===== src/rtl/alu_seq_pkg.sv =====
// alu_seq_pkg: shared widths, sequencer state type and the queued command word
package alu_seq_pkg;
    localparam int OPC_W  = 4;
    localparam int DATA_W = 8;

    typedef enum logic [1:0] {IDLE, ISSUE, WAIT, HOLD} state_t;

    typedef struct packed {
        logic [OPC_W-1:0]  opcode;
        logic [DATA_W-1:0] a;
        logic [DATA_W-1:0] b;
    } cmd_t;

    localparam int CMD_W = $bits(cmd_t);
endpackage


===== src/rtl/alu_seq_fifo.sv =====
// alu_seq_fifo: synchronous FIFO with a registered full flag and no write-to-read bypass
module alu_seq_fifo #(
    parameter int DEPTH = 4,
    parameter int W     = 20
) (
    input  logic         clk,
    input  logic         reset,
    input  logic         push,
    input  logic [W-1:0] din,
    input  logic         pop,
    output logic [W-1:0] dout,
    output logic         full,
    output logic         empty
);
    localparam int AW = $clog2(DEPTH);
    localparam int PW = AW + 1;
    logic [W-1:0] mem_q [DEPTH];
    logic [PW-1:0] wptr_q, wptr_d, rptr_q, rptr_d;
    logic full_q, full_d;
    logic do_push, do_pop;
    assign empty   = wptr_q == rptr_q;
    assign full    = full_q;
    assign do_push = push && !full_q;
    assign do_pop  = pop && !empty;
    assign dout    = mem_q[rptr_q[AW-1:0]];
    // next pointers wrap naturally; full is derived from the next occupancy so it is a clean flop
    always_comb begin
        wptr_d = wptr_q + PW'(do_push);
        rptr_d = rptr_q + PW'(do_pop);
        full_d = (wptr_d - rptr_d) == PW'(DEPTH);
    end
    // pointer and flag registers
    always_ff @(posedge clk) begin
        if (reset) begin
            wptr_q <= '0;
            rptr_q <= '0;
            full_q <= 1'b0;
        end else begin
            wptr_q <= wptr_d;
            rptr_q <= rptr_d;
            full_q <= full_d;
        end
    end
    // storage write; contents need no reset since the pointers define validity
    always_ff @(posedge clk) begin
        if (do_push) mem_q[wptr_q[AW-1:0]] <= din;
    end
endmodule


===== src/rtl/alu_cmd_sequencer.sv =====
// alu_cmd_sequencer: queues ALU commands, issues one at a time with a watchdog, returns results in order (ALU_SEQ_STATS_EN adds result counters)
module alu_cmd_sequencer
    import alu_seq_pkg::*;
#(
    parameter int DEPTH   = 4,
    parameter int TIMEOUT = 16
`ifdef ALU_SEQ_STATS_EN
    ,
    parameter int CNT_W   = 16
`endif
) (
    input  logic              clk,
    input  logic              reset,
    input  logic              cmd_valid,
    output logic              cmd_ready,
    input  logic [OPC_W-1:0]  cmd_opcode,
    input  logic [DATA_W-1:0] cmd_a,
    input  logic [DATA_W-1:0] cmd_b,
    output logic              alu_req,
    output logic [OPC_W-1:0]  alu_opcode,
    output logic [DATA_W-1:0] alu_a,
    output logic [DATA_W-1:0] alu_b,
    input  logic              alu_done,
    input  logic [DATA_W-1:0] alu_sum,
    input  logic              alu_carry,
    input  logic              alu_of,
    output logic              res_valid,
    input  logic              res_ready,
    output logic [OPC_W-1:0]  res_opcode,
    output logic [DATA_W-1:0] res_sum,
    output logic              res_carry,
    output logic              res_of,
`ifdef ALU_SEQ_STATS_EN
    output logic              res_timeout,
    output logic [CNT_W-1:0]  stat_ops,
    output logic [CNT_W-1:0]  stat_timeouts
`else
    output logic              res_timeout
`endif
);
    localparam int TW = $clog2(TIMEOUT);
    cmd_t head, cmd_in, alu_cmd_q, alu_cmd_d;
    logic full, empty, push, pop;
    state_t state_q, state_d;
    logic [TW-1:0] timer_q, timer_d;
    logic alu_req_q, alu_req_d;
    logic res_valid_q, res_valid_d;
    logic [OPC_W-1:0] res_opcode_q, res_opcode_d;
    logic [DATA_W-1:0] res_sum_q, res_sum_d;
    logic res_carry_q, res_carry_d, res_of_q, res_of_d, res_timeout_q, res_timeout_d;
    assign cmd_in    = {cmd_opcode, cmd_a, cmd_b};
    assign cmd_ready = !full && !reset;
    assign push      = cmd_valid && cmd_ready;
    assign pop       = (state_q == IDLE) && !empty;
    alu_seq_fifo #(.DEPTH(DEPTH), .W(CMD_W)) u_fifo (
        .clk   (clk),
        .reset (reset),
        .push  (push),
        .din   (cmd_in),
        .pop   (pop),
        .dout  (head),
        .full  (full),
        .empty (empty)
    );
    // sequencer next state: pop, issue, wait for done or watchdog, hold result until accepted
    always_comb begin
        state_d       = state_q;
        timer_d       = timer_q;
        alu_req_d     = 1'b0;
        alu_cmd_d     = alu_cmd_q;
        res_valid_d   = res_valid_q;
        res_opcode_d  = res_opcode_q;
        res_sum_d     = res_sum_q;
        res_carry_d   = res_carry_q;
        res_of_d      = res_of_q;
        res_timeout_d = res_timeout_q;
        case (state_q)
            IDLE: if (!empty) begin
                state_d   = ISSUE;
                alu_req_d = 1'b1;
                alu_cmd_d = head;
                timer_d   = '0;
            end
            ISSUE, WAIT: begin
                timer_d = timer_q + TW'(1);
                if (alu_done || timer_q == TW'(TIMEOUT - 1)) begin
                    state_d       = HOLD;
                    res_valid_d   = 1'b1;
                    res_opcode_d  = alu_cmd_q.opcode;
                    res_sum_d     = alu_done ? alu_sum : '0;
                    res_carry_d   = alu_done && alu_carry;
                    res_of_d      = alu_done && alu_of;
                    res_timeout_d = !alu_done;
                end else begin
                    state_d = WAIT;
                end
            end
            HOLD: if (res_ready) begin
                state_d     = IDLE;
                res_valid_d = 1'b0;
            end
        endcase
    end
    // sequencer and output registers
    always_ff @(posedge clk) begin
        if (reset) begin
            state_q       <= IDLE;
            timer_q       <= '0;
            alu_req_q     <= 1'b0;
            alu_cmd_q     <= '0;
            res_valid_q   <= 1'b0;
            res_opcode_q  <= '0;
            res_sum_q     <= '0;
            res_carry_q   <= 1'b0;
            res_of_q      <= 1'b0;
            res_timeout_q <= 1'b0;
        end else begin
            state_q       <= state_d;
            timer_q       <= timer_d;
            alu_req_q     <= alu_req_d;
            alu_cmd_q     <= alu_cmd_d;
            res_valid_q   <= res_valid_d;
            res_opcode_q  <= res_opcode_d;
            res_sum_q     <= res_sum_d;
            res_carry_q   <= res_carry_d;
            res_of_q      <= res_of_d;
            res_timeout_q <= res_timeout_d;
        end
    end
    assign alu_req     = alu_req_q;
    assign alu_opcode  = alu_cmd_q.opcode;
    assign alu_a       = alu_cmd_q.a;
    assign alu_b       = alu_cmd_q.b;
    assign res_valid   = res_valid_q;
    assign res_opcode  = res_opcode_q;
    assign res_sum     = res_sum_q;
    assign res_carry   = res_carry_q;
    assign res_of      = res_of_q;
    assign res_timeout = res_timeout_q;
`ifdef ALU_SEQ_STATS_EN
    logic [CNT_W-1:0] stat_ops_q, stat_ops_d, stat_tmo_q, stat_tmo_d;
    logic acc;
    assign acc = res_valid_q && res_ready;
    // saturating counts of accepted results and of accepted watchdog results
    always_comb begin
        stat_ops_d = (acc && !(&stat_ops_q)) ? stat_ops_q + CNT_W'(1) : stat_ops_q;
        stat_tmo_d = (acc && res_timeout_q && !(&stat_tmo_q)) ? stat_tmo_q + CNT_W'(1) : stat_tmo_q;
    end
    // statistics registers
    always_ff @(posedge clk) begin
        if (reset) begin
            stat_ops_q <= '0;
            stat_tmo_q <= '0;
        end else begin
            stat_ops_q <= stat_ops_d;
            stat_tmo_q <= stat_tmo_d;
        end
    end
    assign stat_ops      = stat_ops_q;
    assign stat_timeouts = stat_tmo_q;
`endif
endmodule


===== config.mk =====
export PLATFORM = ihp-sg13g2
export DESIGN_NAME = alu_cmd_sequencer
export DESIGN_NICKNAME = d
export VERILOG_FILES = /design/src/rtl/alu_seq_pkg.sv /design/src/rtl/alu_seq_fifo.sv /design/src/rtl/alu_cmd_sequencer.sv
export SDC_FILE = /design/constraint.sdc
export NUM_CORES = 1
export LEC_CHECK = 0
export BUFFER_PORTS_ARGS = -buffer_cell sg13g2_buf_2
export CAP_MARGIN = 30
export CORE_UTILIZATION = 55
export DETAILED_ROUTE_END_ITERATION = 12
export HOLD_SLACK_MARGIN = 0.1
export PLACE_DENSITY = 0.79
export SYNTH_ARGS = -nofsm -noshare
export SYNTH_HDL_FRONTEND = slang
export SYNTH_SLANG_ARGS = --single-unit
export TNS_END_PERCENT = 20

===== constraint.sdc =====
create_clock -name clk -period 1.6 [get_ports clk]
set_clock_uncertainty 0.05 [all_clocks]
set_input_delay 0.08 -clock clk [delete_from_list [all_inputs] [get_ports clk]]
set_output_delay 0.08 -clock clk [all_outputs]
set_load 0.01 [all_outputs]

Word-level counts from Yosys, hierarchy flattened
Memories as Yosys holds them, arrays and structs flattened. A register that Yosys moved wholly into a read port is not among the register bits. Cells that the tools add are included.

Flip-flop bits (word level): 30. Bits in latches: 0. RAM bits: 80. Memory bits (read-only): 0. Bits of input ports: 35. Output and inout port bits: 38. Logic and storage cells: 63. Memories kept: 1.

Add/sub/neg operators: 4. Multipliers: 0. Div/mod/pow operators: 0. Magnitude comparators: 0. Equality and inequality tests: 9. Shift operators: 0. Mux-type cells: 13. Bitwise gates (word level): 2. Reductions and logical operators: 22.

Memory list: u_fifo.mem_q (depth 4, width 20, read ports 1, clocked after Yosys merged registers in 1, write ports 1, line alu_seq_fifo.sv:17) `logic [W-1:0] mem_q [DEPTH];`.

Operators by type and width (count): two-way mux 8 bit (1); one-hot mux 4 bit (2 select lines) (1); AND reduction 2 bit (4); logical AND 1 bit (7); adder 3 x 1 -> 3 bit (2); two-way mux 1 bit (6); != test 2 bit, second input constant (3); one-hot mux 2 bit (3 select lines) (1); adder 4 x 1 -> 4 bit, second input constant (1); == test 2 bit, second input constant (2); == test 4 bit, second input constant (1); logical NOT 1 bit (4); two-way mux 2 bit (2); two-way mux 4 bit (1); nonzero test 2 bit (2); OR reduction 2 bit (2); == test 3 bit (1); == test 3 bit, second input constant (1); AND reduction 3 bit (1); subtractor 3 bit (1); == test 2 x 1 -> 1 bit, second input constant (1); logical NOT 2 bit (1); NOT 1 bit (2); one-hot mux 1 bit (2 select lines) (1); logical OR 1 bit (1).

Longest topological paths before layout
Gate-level depths: netlist of the first run.

Word-level depth: 7. Gate-level depth with buffers: 9. Depth with buffers taken out: 6.

Cells and area by module
From an unflattened synthesis of the first run, not the netlist that was laid out.

Cells, all modules: 462. Area, all modules: 10801.0 um^2.

By module, submodules not included: alu_seq_fifo (instances 1, cells an instance 256, area each 7219.4 um^2, sequential area each 4262.0 um^2); alu_cmd_sequencer (instances 1, cells an instance 206, area each 3581.6 um^2, sequential area each 2106.5 um^2).

Worst setup path before layout of the first run
OpenSTA, ideal clock, no wires.

Path kind: register to register. Start point: register u_fifo.wptr_q[1]. End point: register u_fifo.full_q, in the netlist u_fifo.full. Library setup time: 128 ps. Arrival time: 1052 ps. Required time: 1422 ps. Slack: 371 ps. Cell stages (with the launch flop): 7. Buffers on the path: 1. Clock period less this slack: 1229 ps. Cell sequence: dfrbpq_1 buf_8 xor2_1 or3_1 a221oi_1 mux2_1 a22oi_1.

Word-level cells in the longest chain between the ends: 7. Elaborated cells between the ends (all ways): 8. Classes of those cells: 3 x add/sub; 2 x eq/ne; 3 x reduce/logical.

RTL lines: start, declared (line alu_seq_fifo.sv:18) `logic [PW-1:0] wptr_q, wptr_d, rptr_q, rptr_d;`; start signal, assigned (line alu_seq_fifo.sv:39) `wptr_q <= wptr_d;`; == test 3 bit (line alu_seq_fifo.sv:21) `assign empty = wptr_q == rptr_q;`; logical NOT 1 bit (line alu_seq_fifo.sv:24, alu_cmd_sequencer.sv:54); logical AND 1 bit (line alu_cmd_sequencer.sv:54) `assign pop = (state_q == IDLE) && !empty;`; logical AND 1 bit (line alu_seq_fifo.sv:24) `assign do_pop = pop && !empty;`; adder 3 x 1 -> 3 bit (line alu_seq_fifo.sv:29) `rptr_d = rptr_q + PW'(do_pop);`; subtractor 3 bit * (line alu_seq_fifo.sv:30) `full_d = (wptr_d - rptr_d) == PW'(DEPTH);`; == test 3 bit * (line alu_seq_fifo.sv:30); end signal, assigned (line alu_seq_fifo.sv:41) `full_q <= full_d;`; end, declared (line alu_seq_fifo.sv:19) `logic full_q, full_d;`.

Every way passes the cells marked *; elsewhere a longest branch is shown, timed or not. A chain may end at the register's enable or synchronous reset.

Final worst setup path of the first run
Start point: register state_q[0]. End point: register res_sum_q[0], in the netlist res_sum[0].

Word-level cells in the longest chain between the ends: 3. Elaborated cells between the ends (all ways): 4. Classes of those cells: 2 x eq/ne; 2 x reduce/logical.

RTL lines: start, declared (line alu_cmd_sequencer.sv:44) `state_t state_q, state_d;`; start signal, assigned (line alu_cmd_sequencer.sv:118) `state_q <= state_d;`; == test 2 x 1 -> 1 bit or == test 2 bit (tied branches) (line alu_cmd_sequencer.sv:77) `case (state_q)`; OR reduction 2 bit * (line alu_cmd_sequencer.sv:77); AND reduction 2 bit (no line) *; end signal, assigned (line alu_cmd_sequencer.sv:124) `res_sum_q <= res_sum_d;`; end, declared (line alu_cmd_sequencer.sv:49) `logic [DATA_W-1:0] res_sum_q, res_sum_d;`.

Marked as above.

==> impl_metrics.tcl, run 1 <==
set metrics [dict create \
    status "finished, violations left" \
    violations "fanout limit" \
    cts.path.max_buffers 3 \
    num_io_pins 73 \
    cellLeakagePower_nw 417.5 \
    yosysTopAreaCellShare_pct 60.05 \
    cts_tree "built" \
    die_h_um 173.9 \
    die_x_um 173.9 \
    finalNetCount 776 \
    num_vias 4142 \
    critPathCaptureType "register" \
    yosysTopAreaCell "dfrbpq_1" \
    syn_area_per_cell_um2 23.78 \
    critPathLaunchType "register" \
    die_area_um2 30230 \
    antenna_found_initial 0 \
    coreArea_um2 18810 \
    design_power_total_mw 9.991 \
    post_drt_via_cell_ratio 5.590 \
    crit_chain "xor2_1 -> and2_1 -> buf_2 -> a22oi_1 -> dlygate4sd3_1 -> nor2_1" \
    routedWlPerCell_um 25.86 \
    p_switching_mw 2.132 \
    grt_pass1_wl_um 29780 \
    crit_type "register to register" \
    stdcell_area_um2 13640 \
    worstPathRequired_ns 1.85 \
    place_area_um2 12130 \
    yosys_warnings 1 \
    first_iter_violations 241 \
    slew_viol_final 0 \
    p_clk_share_pct 24.0 \
    power_frac_comb_pct 19.7 \
    crit_fanout 8 \
    synth_ff_type "dfrbpq_1" \
    gp_congestion 0.5269 \
    start_util_pct 56.38 \
    grt.overflow.total 0 \
    cap_viol_max_count 0 \
    fmax_mhz 670.7 \
    grt_max_degree 17 \
    fillCellCount 805 \
    place_hpwl_um 13400 \
    drive_above_1_share_pct 17.81 \
    worstMarginPinSlew_ns 0.3533 \
    drt_wl_total_um 19160 \
    synth_cells 446 \
    fin_util_pct 72.50 \
    synth_area_um2 10610 \
    fp-row-count 36 \
    cpPeakStageDelay_ns 0.40 \
    cts.clk_slew.worst_paths_ns 0.04 \
    clk_latency_ns 0.43 \
    cellPowerDensity_nw_per_um2 732.5 \
    cts_setup_buffers 0 \
    tns_ns 0 \
    antenna_cells 0 \
    drv_fanout 1 \
    relSlewSlack_pct 85.91 \
    htree_levels 5 \
    cts-buffers-inserted 49 \
    taps 0 \
    layout_common_cells "dfrbpq_1, tiehi, mux2_1" \
    seq_area_frac_synth_pct 60.05 \
    synthTopCellsByArea "dfrbpq_1, mux2_1, mux4_1" \
    critical_path_buf_inv_count 2 \
    grt.total_usage_pct 8.705 \
    route.detailed.drc 0 \
    hold_viol 0 \
    ant_nets 0 \
    vdd_drop_max_v 0.01278 \
    firstDrtPassIters 4 \
    finalSetupViolations 0 \
    pwr-share-seq_pct 56.3 \
    crit_slowest_cell "dlygate4sd3_1" \
    fin_crit_ns 1.491 \
    swShare_pct 21.34 \
    grt_pass1_vias 4392 \
    area_growth_pct 28.61 \
    ys_ff_latch 130 \
    synth.distinct_cells 29 \
    rsz0062_at_grt "no" \
    cts_sinks 130 \
    p_int_mw 7.859 \
    root_buffer "buf_4" \
    io_buffers 72 \
    critPathTopFamily "buffers and inverters" \
    period_share_pct 93.18 \
    hp-class "input pin to register" \
    worst_ep_arrival_time_ns 1.74 \
]
-- tightest hold or removal path, stage by stage --
cell	delay, ns
dlygate4sd3_1	0.35
buf_2	0.09
mux2_1	0.09
-- cells by family (layout without fill, tap and decap cells) --
| logic type | after synthesis | in the layout | share of synthesized area, % |
|---|---|---|---|
| flops | 130 | 130 | 60.05 |
| simple gates | 109 | 109 | 8.503 |
| mux | 102 | 102 | 21.22 |
| compound gates | 59 | 59 | 5.283 |
| buf+inv | 38 | 204 | 3.918 |
| xor+xnor | 7 | 7 | 0.9581 |
| other cells | 1 | 130 | 0.06844 |
-- worst paths after layout --
check	startpoint	endpoint	slack [ns]	depth (start not counted)
max	state_q[0]$_SDFFE_PP0P_	res_sum[0]$_SDFFE_PP0P_	0.11	6
min	cmd_a[0]	u_fifo.mem_q[0][8]$_DFFE_PP_	0.18	3
max reg2reg	state_q[0]$_SDFFE_PP0P_	res_sum[0]$_SDFFE_PP0P_	0.11	6
min reg2reg	res_timeout$_SDFFE_PP0P_	res_timeout$_SDFFE_PP0P_	0.24	2
-- sequential cells by signal, indices dropped and copies added (netlist names) --
name,count
u_fifo.rptr_q,3
state_q,2
alu_opcode,4
res_timeout,1
res_sum,8
u_fifo.full,1
timer_q,4
alu_req,1
alu_a,8
res_carry,1
res_opcode,4
res_valid,1
res_of,1
alu_b,8
u_fifo.wptr_q,3
u_fifo.mem_q,80
-- routing by layer --
metal,up-vias,global-route usage (%),routed length [um]
Metal5,-,0,8
Metal4,2,0.04464,501
Metal3,93,12.80,8077
Metal2,1880,23.20,10570
Metal1,2167,-,-
-- final cells by class --
type                            count  area, um2  share of cell area (%)
Sequential cell                   130       6369                   46.69
Multi-Input combinational cell    277       3830                   28.08
Timing Repair Buffer              148       1589                   11.65
Tie cell                          130      943.5                   6.918
Clock buffer                       49      856.4                   6.279
Inverter                            5      39.92                  0.2927
Clock inverter                      2      10.89                 0.07982
-- timing repair --
action | CTS | global route
resized for setup | 0 | 3
endpoints found under the setup margin | 0 | 4
hold endpoints to repair | 117 | 0
hold buffers | 38 | 0
-- cells in the mapped netlist, types with 2 or more instances --
cell,instances
o21ai_1,6
and3_1,2
or2_1,3
nand3_1,2
mux4_1,20
dfrbpq_1,130
mux2_1,82
nand2b_1,6
and2_1,6
nor3_1,7
nor4_1,3
buf_8,4
nand2_1,49
xnor2_1,2
xor2_1,5
inv_1,4
buf_1,11
buf_4,7
nand3b_1,3
a21oi_1,41
a22oi_1,11
or3_1,3
nor2_1,23
buf_2,11
-- per-stage QoR --
step | instances | setup WS [ns] | hold WS (ns)
floorplan | 575 | 0.3707 | 0.1584
global placement | 652 | 0.2568 | 0.1915
detailed placement | 652 | 0.2105 | 0.2042
CTS | 741 | 0.04752 | 0.1607
global route | 741 | 0.009124 | 0.1375
finish | 741 | 0.1091 | 0.1823
-- power by group through the flow --
| stage | clock, mW | sequential, mW | combinational, mW |
|---|---|---|---|
| detailed placement | 0 | 5.67 | 1.85 |
| global placement | 0 | 5.64 | 1.81 |
| global route | 2.60 | 5.68 | 2.14 |
| finish | 2.40 | 5.63 | 1.97 |
| floorplan | 0 | 5.62 | 1.30 |
| CTS | 2.42 | 5.62 | 1.95 |
Note: power is estimated with default switching activity, not from simulation.
==> run 2: changes to the inputs <==
--- a/config.mk
+++ b/config.mk
@@ -5,7 +5,7 @@
 export SDC_FILE = /design/constraint.sdc
 export NUM_CORES = 1
 export LEC_CHECK = 0
-export BUFFER_PORTS_ARGS = -buffer_cell sg13g2_buf_2
+export BUFFER_PORTS_ARGS = -buffer_cell sg13g2_buf_4
 export CAP_MARGIN = 30
 export CORE_UTILIZATION = 55
 export DETAILED_ROUTE_END_ITERATION = 12
==> run 2 against run 1 <==
Global-route usage grew 0.097 points. Flip-flop and latch count unchanged. Critical path type unchanged. Clock power about the same. Hold slack got worse by 0.054 ns. Largest power group unchanged. The flow still finishes with violations (fanout limit).
==> impl_metrics.tcl, run 2 (synthesized netlist as in run 1, its figures left out) <==
set metrics [dict create \
    status "finished, violations left" \
    violations "fanout limit" \
    first_iter_violations 216 \
    min_from "reset" \
    finalSetupViolations 0 \
    antenna_cells 0 \
    coreArea_um2 18810 \
    cpPeakStageDelay_ns 0.40 \
    gp_congestion 0.5228 \
    cap_viol_max_count 0 \
    start_util_pct 56.38 \
    period_share_pct 93.10 \
    num_vias 4125 \
    wl_metal4_um 339 \
    firstDrtPassIters 4 \
    wl_metal3_um 8294 \
    use_metal4_pct 0.1488 \
    cts.path.max_buffers 3 \
    fmax_mhz 671.3 \
    routedWlPerCell_um 25.55 \
    fp-row-count 36 \
    fillCellCount 737 \
    rsz0062_at_grt "no" \
    hold_end "res_carry$_SDFFE_PP0P_" \
    root_buffer "buf_4" \
    ant_nets 0 \
    holdPathStages 3 \
    timing.rr.start "state_q[1]$_SDFFE_PP0P_" \
    crit_type "register to register" \
    crit_slowest_cell "dlygate4sd3_1" \
    fin_crit_ns 1.490 \
    post_drt_via_cell_ratio 5.529 \
    worstPathRequired_ns 1.86 \
    relSlewSlack_pct 82.51 \
    critPathCaptureType "register" \
    multi_input_area_um2 3819 \
    drive_above_1_share_pct 17.56 \
    worstMarginPinSlew_ns 0.4386 \
    cts_sinks 130 \
    grt_max_degree 17 \
    grt.total_usage_pct 8.802 \
    cts.clk_slew.worst_paths_ns 0.04 \
    design_power_total_mw 10.15 \
    clk_latency_ns 0.43 \
    critPathLaunchType "register" \
    die_h_um 173.9 \
    r2r.worst_path.cells 6 \
    hp-class "input pin to register" \
    grt_pass1_wl_um 30620 \
    hold_viol 0 \
    layout_common_cells "dfrbpq_1, tiehi, buf_4" \
    area_growth_pct 32.51 \
    crit_fanout 8 \
    num_io_pins 73 \
    route.detailed.drc 0 \
    antenna_found_initial 0 \
    die_x_um 173.9 \
    reg2reg_slack_ns 0.11 \
    layout.area.seq_um2 6369 \
    rr_endpoint "res_sum[7]$_SDFFE_PP0P_" \
    taps 0 \
    grt.busiest_layer "Metal2" \
    largest_reg_flops 80 \
    drv_fanout 1 \
    finalNetCount 781 \
    wl_metal2_um 10430 \
    io_buffers 72 \
    tns_ns 0 \
    drt_wl_total_um 19060 \
    crit_chain "xor2_1 -> and2_1 -> buf_1 -> a22oi_1 -> dlygate4sd3_1 -> nor2_1" \
    vdd_drop_max_v 0.007881 \
    die_area_um2 30230 \
    cts-buffers-inserted 49 \
    use_metal2_pct 22.92 \
    cts_tree "built" \
    grt.overflow.total 0 \
    place_hpwl_um 13590 \
    cellLeakagePower_nw 410.6 \
    slew_viol_final 0 \
    cellPowerDensity_nw_per_um2 722.3 \
    worstSetupStartpoint "state_q[1]$_SDFFE_PP0P_" \
    grt_pass1_vias 4489 \
    htree_levels 5 \
    grt_util_metal3_pct 13.27 \
    worst_ep_arrival_time_ns 1.75 \
]
==> run 2: cell count changes in the layout (fill, tap and decap cells not counted), moves of 2 or more <==
cell / before / now
buf_2: 76 / 3
buf_1: 32 / 36
buf_4: 33 / 108
buf_8: 18 / 16
==> run 2: worst max-delay path by stage <==
stage	cells after the start	end
final	6	res_sum[7]$_SDFFE_PP0P_
after global placement	5	alu_a[0]$_SDFFE_PP0P_
after global routing	6	res_sum[6]$_SDFFE_PP0P_
after detailed placement	8	u_fifo.mem_q[2][7]$_DFFE_PP_
after CTS	6	res_sum[6]$_SDFFE_PP0P_
after floorplan	6	u_fifo.full$_SDFF_PP0_
==> run 2: cell type report <==
cell class / instances / share of cell area (%)
Sequential cell: 130 / 45.32
Multi-Input combinational cell: 277 / 27.18
Timing Repair Buffer: 153 / 14.33
Tie cell: 130 / 6.714
Clock buffer: 49 / 6.094
Inverter: 5 / 0.2841
Clock inverter: 2 / 0.07747
==> run 2: per-layer routing <==
metal   vias to the layer above  part of all wire [%]
Metal2                     1893                    55
Metal4                        0                   1.8
Metal1                     2176                     -
Metal5                        -                     0
Metal3                       56                    44
==> run 2: through the flow <==
| stage | hold slack (ns) | setup slack, ns | util (%) | instances | instance area, um2 |
|---|---|---|---|---|---|
| floorplan | 0.1584 | 0.3707 | - | 575 | 11540 |
| global placement | 0.1750 | 0.2666 | 66.64 | 655 | 12540 |
| detailed placement | 0.1812 | 0.2181 | 66.64 | 655 | 12540 |
| CTS | 0.1078 | 0.04479 | 74.63 | 745 | 14040 |
| global route | 0.1039 | 0.003979 | 74.70 | 746 | 14050 |
| finish | 0.1278 | 0.1104 | 74.70 | 746 | 14050 |
==> run 2: report_power, final <==
part | total, mW | switching [mW] | internal, mW
Sequential | 5.64 | 0.287 | 5.35
Combinational | 2.10 | 0.931 | 1.17
Clock | 2.41 | 0.925 | 1.49
Total | 10.1 | 2.14 | 8.01
==> run 2: what timing repair did <==
| item | in CTS | in global routing |
|---|---|---|
| endpoints found under the setup margin | 0 | 4 |
| setup buffers | 0 | 1 |
| hold buffers | 39 | 0 |
| hold endpoints to repair | 105 | 0 |
| resized for setup | 0 | 1 |
==> run 2: worst max-delay path, delay by kind of cell (launching register included) <==
family	cells	cell delay, ns
compound gates	1	0.11
xor+xnor	1	0.16
buf+inv	2	0.58
flops	1	0.22
simple gates	2	0.24
==> run 3: changes to the inputs <==
--- a/config.mk
+++ b/config.mk
@@ -10,7 +10,8 @@
 export CORE_UTILIZATION = 55
 export DETAILED_ROUTE_END_ITERATION = 12
 export HOLD_SLACK_MARGIN = 0.1
-export PLACE_DENSITY = 0.79
+export PLACE_DENSITY = 0.87
+export REMOVE_ABC_BUFFERS = 1
 export SYNTH_ARGS = -nofsm -noshare
 export SYNTH_HDL_FRONTEND = slang
 export SYNTH_SLANG_ARGS = --single-unit
==> run 3 against run 2 <==
The flow still finishes with violations (fanout limit). Routed wire length is 2.1% higher. Core utilization down 0.45 points. Setup slack got worse by 0.027 ns. Clock-buffer cell count did not move. Global-route usage is 0.061 points higher. Clock power about the same. Sequential share of layout area grew 0.28 points. Die area did not move. First-iteration DRC count rose by 16%. Critical path type unchanged. Critical endpoint is now u_fifo.mem_q[1][11]$_DFFE_PP_. Largest cell class unchanged.
==> impl_metrics.tcl, run 3 (synthesized netlist as in run 1, its figures left out) <==
set metrics [dict create \
    status "finished, violations left" \
    violations "fanout limit" \
    pwr-share-seq_pct 55.6 \
    antenna_found_initial 0 \
    cap_viol_max_count 0 \
    clk_latency_ns 0.43 \
    area_growth_pct 31.70 \
    hold_viol 0 \
    post_drt_via_cell_ratio 5.562 \
    fp-row-count 36 \
    fmax_mhz 659.2 \
    grt_max_degree 17 \
    swShare_pct 21.26 \
    min_from "reset" \
    die_x_um 173.9 \
    cellPowerDensity_nw_per_um2 726.7 \
    multi_input_area_um2 3814 \
    cts.clk_slew.worst_paths_ns 0.04 \
    grt_pass1_vias 4419 \
    grt.overflow.total 0 \
    timing.rr.start "u_fifo.full$_SDFF_PP0_" \
    design_power_total_mw 10.15 \
    crit_slowest_cell "dlygate4sd3_1" \
    wl_metal2_um 11100 \
    cellLeakagePower_nw 418.4 \
    io_buffers 72 \
    antenna_cells 0 \
    rsz0062_at_grt "no" \
    power_frac_comb_pct 20.7 \
    vdd_drop_max_v 0.01798 \
    crit_chain "or2_1 -> nor3_1 -> buf_2 -> mux2_1 -> dlygate4sd3_1" \
    root_buffer "buf_4" \
    drt_wl_total_um 19450 \
    hp-class "input pin to register" \
    worstMarginPinSlew_ns 0.4573 \
    slew_viol_final 0 \
    ant_nets 0 \
    firstDrtPassIters 4 \
    cts.path.max_buffers 3 \
    place_hpwl_um 13680 \
    largest_reg_flops 80 \
    worst_ep_arrival_time_ns 1.78 \
    relSlewSlack_pct 81.76 \
    num_vias 4105 \
    fin_ws_ns 0.08296 \
    cts_tree "built" \
    top_layer "Metal4" \
    cts_resized 0 \
    worstSetupStartpoint "u_fifo.full$_SDFF_PP0_" \
    layout_common_cells "dfrbpq_1, tiehi, buf_4" \
    drive_above_1_share_pct 18.02 \
    cpPeakStageDelay_ns 0.39 \
    wl_metal3_um 7993 \
    layout.area.seq_um2 6369 \
    routedWlPerCell_um 26.36 \
    fin_crit_ns 1.517 \
    htree_levels 5 \
    critPathCaptureType "register" \
    fillCellCount 730 \
    gp_congestion 0.5298 \
    critPathTopFamily "buffers and inverters" \
    pre_cts_ws_ns 0.1427 \
    route.detailed.drc 0 \
    critical_path_buf_inv_count 2 \
    crit_type "register to register" \
    die_h_um 173.9 \
    cts-buffers-inserted 49 \
    cts_sinks 130 \
    grt.total_usage_pct 8.864 \
    period_share_pct 94.81 \
    drv_fanout 1 \
    finalNetCount 773 \
    coreArea_um2 18810 \
    critPathLaunchType "register" \
    wl_metal4_um 363 \
    p_switching_mw 2.158 \
    first_iter_violations 250 \
    p_clk_share_pct 23.7 \
    crit_fanout 7 \
    start_util_pct 56.38 \
    num_io_pins 73 \
    die_area_um2 30230 \
    fin_util_pct 74.25 \
    worstPathRequired_ns 1.87 \
    grt_pass1_wl_um 30640 \
    taps 0 \
    p_int_mw 7.991 \
    finalSetupViolations 0 \
]
-- run 3: power by group through the flow --
stage                     sequential (mW)  clock, mW  combinational, mW
final                                5.64       2.41               2.10
after global routing                 5.69       2.59               2.29
after CTS                            5.64       2.43               2.09
after detailed placement             5.68          0               2.00
after global placement               5.65          0               1.94
after floorplan                      5.71          0               1.12
-- run 3: worst reg2reg max path, delay by kind of cell, from the launching register on --
family	cells	stage delay [ns]
simple gates	2	0.41
buf+inv	2	0.60
mux	1	0.19
flops	1	0.17
-- run 3: per-layer routing --
layer,up-vias,GRT usage [%]
Metal5,-,0
Metal2,1873,23.63
Metal1,2162,-
Metal4,0,0.08929
Metal3,70,12.99
-- run 3: final timing paths --
| check | end | slack [ns] | cells after the start |
|---|---|---|---|
| min | u_fifo.rptr_q[0]$_SDFF_PP0_ | 0.15 | 3 |
| max reg2reg | u_fifo.mem_q[1][11]$_DFFE_PP_ | 0.08 | 5 |
| min reg2reg | res_timeout$_SDFFE_PP0P_ | 0.25 | 2 |
| max | u_fifo.mem_q[1][11]$_DFFE_PP_ | 0.08 | 5 |
-- run 3: cell type report --
cell class / instances / area share, %
Clock buffer: 49 / 6.131
Inverter: 5 / 0.2858
Multi-Input combinational cell: 277 / 27.31
Timing Repair Buffer: 145 / 13.85
Sequential cell: 130 / 45.60
Tie cell: 130 / 6.755
Clock inverter: 2 / 0.07794
-- run 3: timing repair --
action / in CTS / in global routing
endpoints found under the hold margin: 116 / 0
endpoints found under the setup margin: 0 / 1
hold buffers: 36 / 0
setup buffers: 0 / 1
-- run 3: metrics by stage --
stage                     cell area, um2  TNS, ns  std cells  hold WS (ns)
after floorplan                    11170   -13.02        542       0.08272
after global placement             12500        0        650        0.2115
after detailed placement           12500        0        650        0.2016
after CTS                          13960        0        737        0.1501
after global routing               13970        0        738        0.1531
final                              13970        0        738        0.1496
